File: src/rtl/vga_sync_gen.sv
// SVGA pixel-timing generator: free-running h/v counters with a combinational
// one-clock-early pixel request and registered sync/enable/coordinate outputs.
module vga_sync_gen #(
  parameter int H_ACTIVE = 800,
  parameter int H_FP     = 40,
  parameter int H_SYNC   = 128,
  parameter int H_BP     = 88,
  parameter int V_ACTIVE = 600,
  parameter int V_FP     = 1,
  parameter int V_SYNC   = 4,
  parameter int V_BP     = 23,
  parameter bit HS_POL   = 1'b1,
  parameter bit VS_POL   = 1'b1,
  parameter int CW       = 11
) (
  input  logic          clk,
  input  logic          rst,
  output logic          hsync,
  output logic          vsync,
  output logic          de,
  output logic [CW-1:0] pix_x,
  output logic [CW-1:0] pix_y,
  output logic          req,
  output logic [CW-1:0] req_x,
  output logic [CW-1:0] req_y,
  output logic          frame_start
);

  localparam int H_TOTAL = H_ACTIVE + H_FP + H_SYNC + H_BP;
  localparam int V_TOTAL = V_ACTIVE + V_FP + V_SYNC + V_BP;

  localparam logic [CW-1:0] H_ACT_END  = CW'(H_ACTIVE);
  localparam logic [CW-1:0] H_SYNC_BEG = CW'(H_ACTIVE + H_FP);
  localparam logic [CW-1:0] H_SYNC_END = CW'(H_ACTIVE + H_FP + H_SYNC);
  localparam logic [CW-1:0] H_LAST     = CW'(H_TOTAL - 1);
  localparam logic [CW-1:0] V_ACT_END  = CW'(V_ACTIVE);
  localparam logic [CW-1:0] V_SYNC_BEG = CW'(V_ACTIVE + V_FP);
  localparam logic [CW-1:0] V_SYNC_END = CW'(V_ACTIVE + V_FP + V_SYNC);
  localparam logic [CW-1:0] V_LAST     = CW'(V_TOTAL - 1);

  logic [CW-1:0] h_cnt;
  logic [CW-1:0] v_cnt;
  logic          h_wrap;
  logic          v_wrap;
  logic          active;
  logic          h_sync_on;
  logic          v_sync_on;

  assign h_wrap = (h_cnt == H_LAST);
  assign v_wrap = (v_cnt == V_LAST);

  always_ff @(posedge clk or posedge rst) begin
    if (rst) begin
      h_cnt <= '0;
      v_cnt <= '0;
    end else begin
      if (h_wrap) begin
        h_cnt <= '0;
        v_cnt <= v_wrap ? '0 : v_cnt + 1'b1;
      end else begin
        h_cnt <= h_cnt + 1'b1;
      end
    end
  end

  // v_cnt only moves at the line wrap, so vsync edges land on line boundaries.
  assign active    = (h_cnt < H_ACT_END) && (v_cnt < V_ACT_END);
  assign h_sync_on = (h_cnt >= H_SYNC_BEG) && (h_cnt < H_SYNC_END);
  assign v_sync_on = (v_cnt >= V_SYNC_BEG) && (v_cnt < V_SYNC_END);

  assign req   = active;
  assign req_x = active ? h_cnt : '0;
  assign req_y = active ? v_cnt : '0;

  // Outputs lag the request decode by one clock to match a 1-cycle read source.
  always_ff @(posedge clk or posedge rst) begin
    if (rst) begin
      hsync       <= ~HS_POL;
      vsync       <= ~VS_POL;
      de          <= 1'b0;
      pix_x       <= '0;
      pix_y       <= '0;
      frame_start <= 1'b0;
    end else begin
      hsync       <= h_sync_on ? HS_POL : ~HS_POL;
      vsync       <= v_sync_on ? VS_POL : ~VS_POL;
      de          <= active;
      pix_x       <= req_x;
      pix_y       <= req_y;
      frame_start <= (h_cnt == '0) && (v_cnt == '0);
    end
  end

endmodule

File: config.mk
export PLATFORM = ihp-sg13g2
export DESIGN_NAME = vga_sync_gen
export DESIGN_NICKNAME = d
export VERILOG_FILES = /design/src/rtl/vga_sync_gen.sv
export SDC_FILE = /design/constraint.sdc
export NUM_CORES = 1
export LEC_CHECK = 0
export ABC_CLOCK_PERIOD_IN_PS = 1500
export BUFFER_PORTS_ARGS = -buffer_cell sg13g2_buf_4
export CAP_MARGIN = 20
export CORE_MARGIN = 20
export CORE_UTILIZATION = 50
export DETAILED_ROUTE_END_ITERATION = 10
export PLACE_DENSITY = 0.76
export SLEW_MARGIN = 20
export SYNTH_ARGS = -nofsm -noshare
export SYNTH_HDL_FRONTEND = slang
export SYNTH_SLANG_ARGS = --single-unit
File: constraint.sdc
create_clock -name clk -period 1.5 [get_ports clk]
set_input_delay 0 -clock clk [delete_from_list [all_inputs] [get_ports clk]]
set_output_delay 0 -clock clk [all_outputs]
set_load 0.05 [all_outputs]
==> results of run 1 <==
worst max-delay path, stage by stage (launching register included):
cell and delay [ns]:
dfrbpq_1 0.26, and2_1 0.13, nand3_1 0.12, nor4_2 0.19, nor4_2 0.08, buf_2 0.09, buf_1 0.10, and2_1 0.11
buf_8 0.10
final cells by class:
class / count / area share [%]
multi-input cells: 103 / 25.0
clock inverters: 2 / 0.242
clock buffers: 9 / 2.91
inverters: 7 / 0.848
flip-flops and latches: 46 / 50.3
repair buffers: 69 / 20.0
tie cells: 4 / 0.646
cell families (layout without fill, tap and decap cells):
kind of cell           after synthesis  after routing  share of synthesized area [%]
XOR/XNOR                            18             18                           7.51
AO/OA/AOI/OAI                        5              5                           1.41
other                                1              4                          0.209
AND/OR/NAND/NOR                     78             78                           22.0
multiplexers                         2              2                           1.04
flip-flops                          46             46                           64.8
buffers and inverters               14             87                           3.03
routing by layer:
layer	up-vias	part of all wire (%)	track usage [%]
Metal1	733	-	-
Metal2	619	55	15.0
Metal3	46	41	8.55
Metal4	0	3.8	0.0615
Metal5	-	0	0
cell usage in the layout, fill, tap and decap left out, drive strengths merged, types with 4 or more instances in the layout:
cell type / Yosys / final
inv: 7 / 9
buf: 7 / 78
nand2: 7 / 7
xor2: 7 / 7
nand4: 6 / 6
nor2: 11 / 11
dfrbpq: 46 / 46
nor3: 5 / 5
tielo: 1 / 4
xnor2: 11 / 11
and2: 24 / 24
nand3: 10 / 10
nor4: 6 / 6
sequential cells by signal (all words and copies together), names as in the netlist:
name	flops
de	1
frame_start	1
h_cnt	11
hsync	1
pix_x	10
v_cnt	11
pix_y	10
vsync	1
how the worst min path moves through the flow:
stage,slack [ns],to,cells past startpoint
finish,0.08,pix_x[2],2
global route,0.07,pix_x[2],2
CTS,0.07,pix_x[2],2
detailed placement,0.25,pix_x[7],1
global placement,0.25,pix_x[8],1
floorplan,0.26,de,0
power by group:
group	switching [mW]	total [mW]	internal [mW]
registers	0	1.63	1.63
clock network	0.247	0.471	0.224
logic	0.0264	0.0308	0.00434
through the flow:
| step | total power, mW | cells | util (%) | hold WS (ns) | TNS, ns |
|---|---|---|---|---|---|
| finish | 2.13 | 240 | 68.2 | 0.0790 | 0 |
| global placement | 1.68 | 218 | 63.6 | 0.254 | 0 |
| CTS | 2.15 | 234 | 66.3 | 0.0694 | 0 |
| floorplan | 1.68 | 167 | - | 0.259 | 0 |
| global route | 2.19 | 240 | 68.2 | 0.0659 | -0.0900 |
| detailed placement | 1.68 | 218 | 63.6 | 0.255 | 0 |
timing repair:
action                                  CTS  global route
resized for setup                         1            14
cloned                                    0             0
setup buffers                             5             6
pin swaps                                 1             2
endpoints found under the setup margin   17            19
==> results.sh, run 1 <==
export IMPL_rows=21
export IMPL_startpoint_type="flop"
export IMPL_critical_path_class="reg -> out"
export IMPL_regArea_sq_um=2260
export IMPL_cts_sinks=46
export IMPL_tritoncts="built"
export IMPL_io_buffers=46
export IMPL_synth_area_sq_um=3480
export IMPL_area_delta_synth_final_pct=29.2
export IMPL_core_area_sq_um=6590
export IMPL_cts_hold_buffers=0
export IMPL_grt_pass1_vias=1383
export IMPL_grt_pass1_wl_um=9530
export IMPL_multi_input_area_sq_um=1120
export IMPL_first_iter_violations=97
export IMPL_final_layout_size_suffix_gt1_share_pct=30.8
export IMPL_fp_dieH_um=123
export IMPL_tightestPinTransition_ns=0.341
export IMPL_num_nets_final=242
export IMPL_power_leakage_nw=167
export IMPL_place_area_sq_um=4190
export IMPL_wire_per_inst_um=26.8
export IMPL_fin_skew_ns=0.00222
export IMPL_ant_nets=0
export IMPL_cp_max_fo=6
export IMPL_metal3WireLength_um=2630
export IMPL_ys_warn_count=1
export IMPL_die_x_um=123
export IMPL_arrival_ns=1.40
export IMPL_grt_usage_pct=5.70
export IMPL_p_per_area_nw_per_um2=475
export IMPL_setup_slack_ns=0.0975
export IMPL_routed_wl_metal4_um=241
export IMPL_max_slew_margin_pct=86.4
export IMPL_ctsHtreeMaxLevel=3
export IMPL_fin_crit_ns=1.40
export IMPL_tap_cells=0
export IMPL_dpl_hpwl_um=4810
export IMPL_yosysTopAreaCellShare_pct=64.8
export IMPL_antenna_found_initial=0
export IMPL_maxCapViolCount=0
export IMPL_critPathCaptureType="primary output"
export IMPL_drv_fanout=0
export IMPL_reg2reg_from="h_cnt[6]"
export IMPL_synth_area_top_cells="dfrbpq_1, and2_1, xnor2_1"
export IMPL_viasPerCell=5.83
export IMPL_ir_drop_v=0.00219
export IMPL_min_path_type="in -> async"
export IMPL_cp_startpoint="v_cnt[6]"
export IMPL_ys_ff_latch=46
export IMPL_drt_first_pass_iters=4
export IMPL_cp_data_required_time_ns=1.50
export IMPL_reg2reg_depth=6
export IMPL_crit_end="req_x[3]"
export IMPL_vias=1398
export IMPL_fmax_mhz=713
export IMPL_initial_core_util_pct=52.8
export IMPL_ioPinCount=51
export IMPL_clk_latency_ns=0.22
export IMPL_finalHoldViolations=0
export IMPL_die_area_sq_um=15200
export IMPL_post_place_ws_ns=0.154
export IMPL_numCtsBuffers=9
export IMPL_antenna_cells=0
export IMPL_synth_top_area_cell="dfrbpq_1"
export IMPL_grt_remaining_overflow=0
export IMPL_drc=0
export IMPL_finalSetupViolations=0
export IMPL_finalInstanceArea_sq_um=4490
export IMPL_syn_inst=164
export IMPL_drt_wl_total_um=6430
export IMPL_root_buffer="buf_4"
export IMPL_wl_metal2_um=3550
export IMPL_ys_seq_area_share_pct=64.8
export IMPL_syn_area_per_cell_sq_um=21.2
export IMPL_rr_endpoint="v_cnt[10]"
export IMPL_cts_reportedPaths_clkPinSlew_ns=0.04
export IMPL_r2r_slack_ns=0.21
export IMPL_fin_crit_sh_pct=93.5
export IMPL_ys_top_cells_by_count="dfrbpq_1, and2_1, nor2_1, xnor2_1, nand3_1"
export IMPL_yosysUniqueCellTypes=29
export IMPL_fill_cells=300
export IMPL_grt_max_degree=9
export IMPL_yosys_most_used_dff="dfrbpq_1"
export IMPL_cts_buffer_depth=2
export IMPL_place_congestion=0.576
export IMPL_outcome="finished, final reports clean"
export IMPL_finalMaxSlewViolations=0
export IMPL_synth_most_common_cell="dfrbpq_1"
Power figures use the tool's default switching activity.
==> run 2, diff against run 1 <==
--- a/config.mk
+++ b/config.mk
@@ -5,13 +5,14 @@
 export SDC_FILE = /design/constraint.sdc
 export NUM_CORES = 1
 export LEC_CHECK = 0
+export ABC_AREA = 1
 export ABC_CLOCK_PERIOD_IN_PS = 1500
 export BUFFER_PORTS_ARGS = -buffer_cell sg13g2_buf_4
 export CAP_MARGIN = 20
 export CORE_MARGIN = 20
 export CORE_UTILIZATION = 50
 export DETAILED_ROUTE_END_ITERATION = 10
-export PLACE_DENSITY = 0.76
+export PLACE_DENSITY = 0.75
 export SLEW_MARGIN = 20
 export SYNTH_ARGS = -nofsm -noshare
 export SYNTH_HDL_FRONTEND = slang
==> results.sh, run 2 <==
export IMPL_outcome="finished, final reports clean"
export IMPL_synth_area_top_cells="dfrbpq_1, nor2_1, inv_1"
export IMPL_metal3WireLength_um=2870
export IMPL_finalMaxSlewViolations=0
export IMPL_finalSetupViolations=0
export IMPL_root_buffer="buf_4"
export IMPL_power_frac_clock_pct=22.1
export IMPL_pwr_share_comb_pct=1.5
export IMPL_grt_max_degree=9
export IMPL_die_x_um=124
export IMPL_instances_no_fill=269
export IMPL_ir_drop_v=0.00298
export IMPL_grt_pass1_wl_um=10100
export IMPL_dpl_hpwl_um=5170
export IMPL_whs_ns=0.0523
export IMPL_drc=0
export IMPL_mostFrequentLayoutCells="buf_4, dfrbpq_1, nor2_1"
export IMPL_antenna_cells=0
export IMPL_yosysTopAreaCellShare_pct=64.1
export IMPL_grt_setup_unrepaired="true"
export IMPL_critPathCaptureType="primary output"
export IMPL_grt_remaining_overflow=0
export IMPL_finalPower_mw=2.13
export IMPL_cp_data_required_time_ns=1.50
export IMPL_fin_skew_ns=0.00625
export IMPL_dpl_cell_count=257
export IMPL_ys_ff_latch=46
export IMPL_regArea_sq_um=2250
export IMPL_tritoncts="built"
export IMPL_final_layout_size_suffix_gt1_share_pct=25.3
export IMPL_max_slew_margin_pct=89.4
export IMPL_grt_pass1_vias=1618
export IMPL_wl_metal2_um=3270
export IMPL_finalHoldViolations=0
export IMPL_ioPinCount=51
export IMPL_fin_crit_sh_pct=91.7
export IMPL_top_regs="h_cnt x11, v_cnt x11"
export IMPL_io_buffers=46
export IMPL_startpoint_type="flop"
export IMPL_synth_top_area_cell="dfrbpq_1"
export IMPL_p_per_area_nw_per_um2=474
export IMPL_wire_per_inst_um=23.4
export IMPL_fmax_mhz=727
export IMPL_core_area_sq_um=6630
export IMPL_cp_max_fo=8
export IMPL_vias=1504
export IMPL_cts_hold_buffers=0
export IMPL_cts_reportedPaths_clkPinSlew_ns=0.05
export IMPL_antenna_found_initial=0
export IMPL_clk_latency_ns=0.22
export IMPL_critical_path_class="reg -> out"
export IMPL_p_switching_mw=0.274
export IMPL_tap_cells=0
export IMPL_tightestPinTransition_ns=0.267
export IMPL_ctsHtreeMaxLevel=3
export IMPL_ys_top_cells_by_count="dfrbpq_1, nor2_1, inv_1, nand2_1, nor3_1"
export IMPL_internal_power_mw=1.86
export IMPL_maxCapViolCount=0
export IMPL_cts_sinks=46
export IMPL_viasPerCell=5.59
export IMPL_area_delta_synth_final_pct=28.1
export IMPL_fin_crit_ns=1.38
export IMPL_drt_wl_total_um=6280
export IMPL_cts_buffer_depth=2
export IMPL_rows=21
export IMPL_fill_cells=311
export IMPL_ys_seq_area_share_pct=64.1
export IMPL_swShare_pct=12.8
export IMPL_yosys_most_used_dff="dfrbpq_1"
export IMPL_power_leakage_nw=167
export IMPL_ant_nets=0
export IMPL_min_path_type="in -> async"
export IMPL_first_iter_violations=63
export IMPL_drt_first_pass_iters=4
export IMPL_die_area_sq_um=15300
export IMPL_syn_area_per_cell_sq_um=17.4
export IMPL_grt_usage_pct=5.91
export IMPL_seqPwrFrac_pct=76.4
export IMPL_numCtsBuffers=9
export IMPL_routed_wl_metal4_um=136
export IMPL_initial_core_util_pct=53.0
export IMPL_multi_input_area_sq_um=1070
export IMPL_synth_most_common_cell="dfrbpq_1"
export IMPL_fp_dieH_um=124
export IMPL_synth_area_sq_um=3510
export IMPL_final_util_pct=67.9
export IMPL_drv_fanout=0
export IMPL_yosysUniqueCellTypes=23
export IMPL_syn_inst=202
export IMPL_place_congestion=0.497
export IMPL_num_nets_final=271
export IMPL_ys_warn_count=1
export IMPL_final_common_cell="buf_4"
export IMPL_arrival_ns=1.38
run 2: cell count changes after synthesis, moves of 3 or more:
cell,before,now
a21oi_1,1,7
and2_1,23,3
inv_1,7,29
nand2_1,6,18
nor2_1,11,37
nor2b_1,1,6
nor3_1,4,13
nor4_1,4,1
xnor2_1,11,6
xor2_1,7,0
run 2: cell families after synthesis:
family	share of synthesized area (%)
AND/OR/NAND/NOR	24.3
flip-flops	64.1
AO/OA/AOI/OAI	2.99
XOR/XNOR	2.48
other	0.207
buffers and inverters	5.94
run 2: final timing paths:
check | start | end | slack, ns | cells past startpoint
worst max register to register | h_cnt[0] | h_cnt[10] | 0.19 | 8
min in group clk | h_cnt[0] | h_cnt[0] | 0.31 | 1
worst min register to register | h_cnt[0] | h_cnt[0] | 0.31 | 1
max in group asynchronous | rst | v_cnt[3] | 0.94 | 4
worst min-delay path | rst | h_cnt[0] | 0.05 | 2
worst max-delay path | v_cnt[7] | req_y[9] | 0.12 | 9
run 2: routing by layer:
metal	vias to the layer above	track usage, %	part of all wire [%]
Metal2	661	14.4	52
Metal3	34	9.80	46
Metal4	0	0	2.2
Metal5	-	0	0
Metal1	809	-	-
run 2: worst max-delay path: stages (launching register included):
cell      delay [ns]
dfrbpq_1        0.19
inv_1           0.09
nand2_2         0.09
o21ai_1         0.10
nand4_1         0.13
nor2_2          0.10
inv_2           0.07
buf_2           0.12
nor2_1          0.13
buf_8           0.13
run 2: stage by stage:
step,setup slack (ns),cell area (sq um),setup TNS (ns)
3_5_place_dp,0.207,4250,0
6_report,0.124,4500,0
4_1_cts,0.0142,4400,0
3_3_place_gp,0.220,4250,0
5_1_grt,-0.0256,4500,-0.109
2_1_floorplan,-0.0950,3540,-1.89
run 2: power by group through the flow:
| stage | clock (mW) | combinational (mW) | sequential, mW |
|---|---|---|---|
| after floorplan | 0 | 0.0230 | 1.65 |
| after global placement | 0 | 0.0308 | 1.65 |
| after detailed placement | 0 | 0.0312 | 1.65 |
| after CTS | 0.482 | 0.0312 | 1.63 |
| after global routing | 0.525 | 0.0342 | 1.63 |
| final | 0.472 | 0.0312 | 1.63 |
run 2: area by class of cell:
type | count | share of cell area (%)
clock buffer | 9 | 2.90
tie | 4 | 0.645
inverter | 30 | 3.71
timing repair buffer | 59 | 18.7
clock inverter | 2 | 0.242
sequential | 46 | 50.1
multi-input combinational | 119 | 23.7
run 2: what timing repair did:
item | 4_1_cts | 5_1_grt
setup endpoints to repair | 6 | 19
resized for setup | 2 | 15
setup buffers | 0 | 1
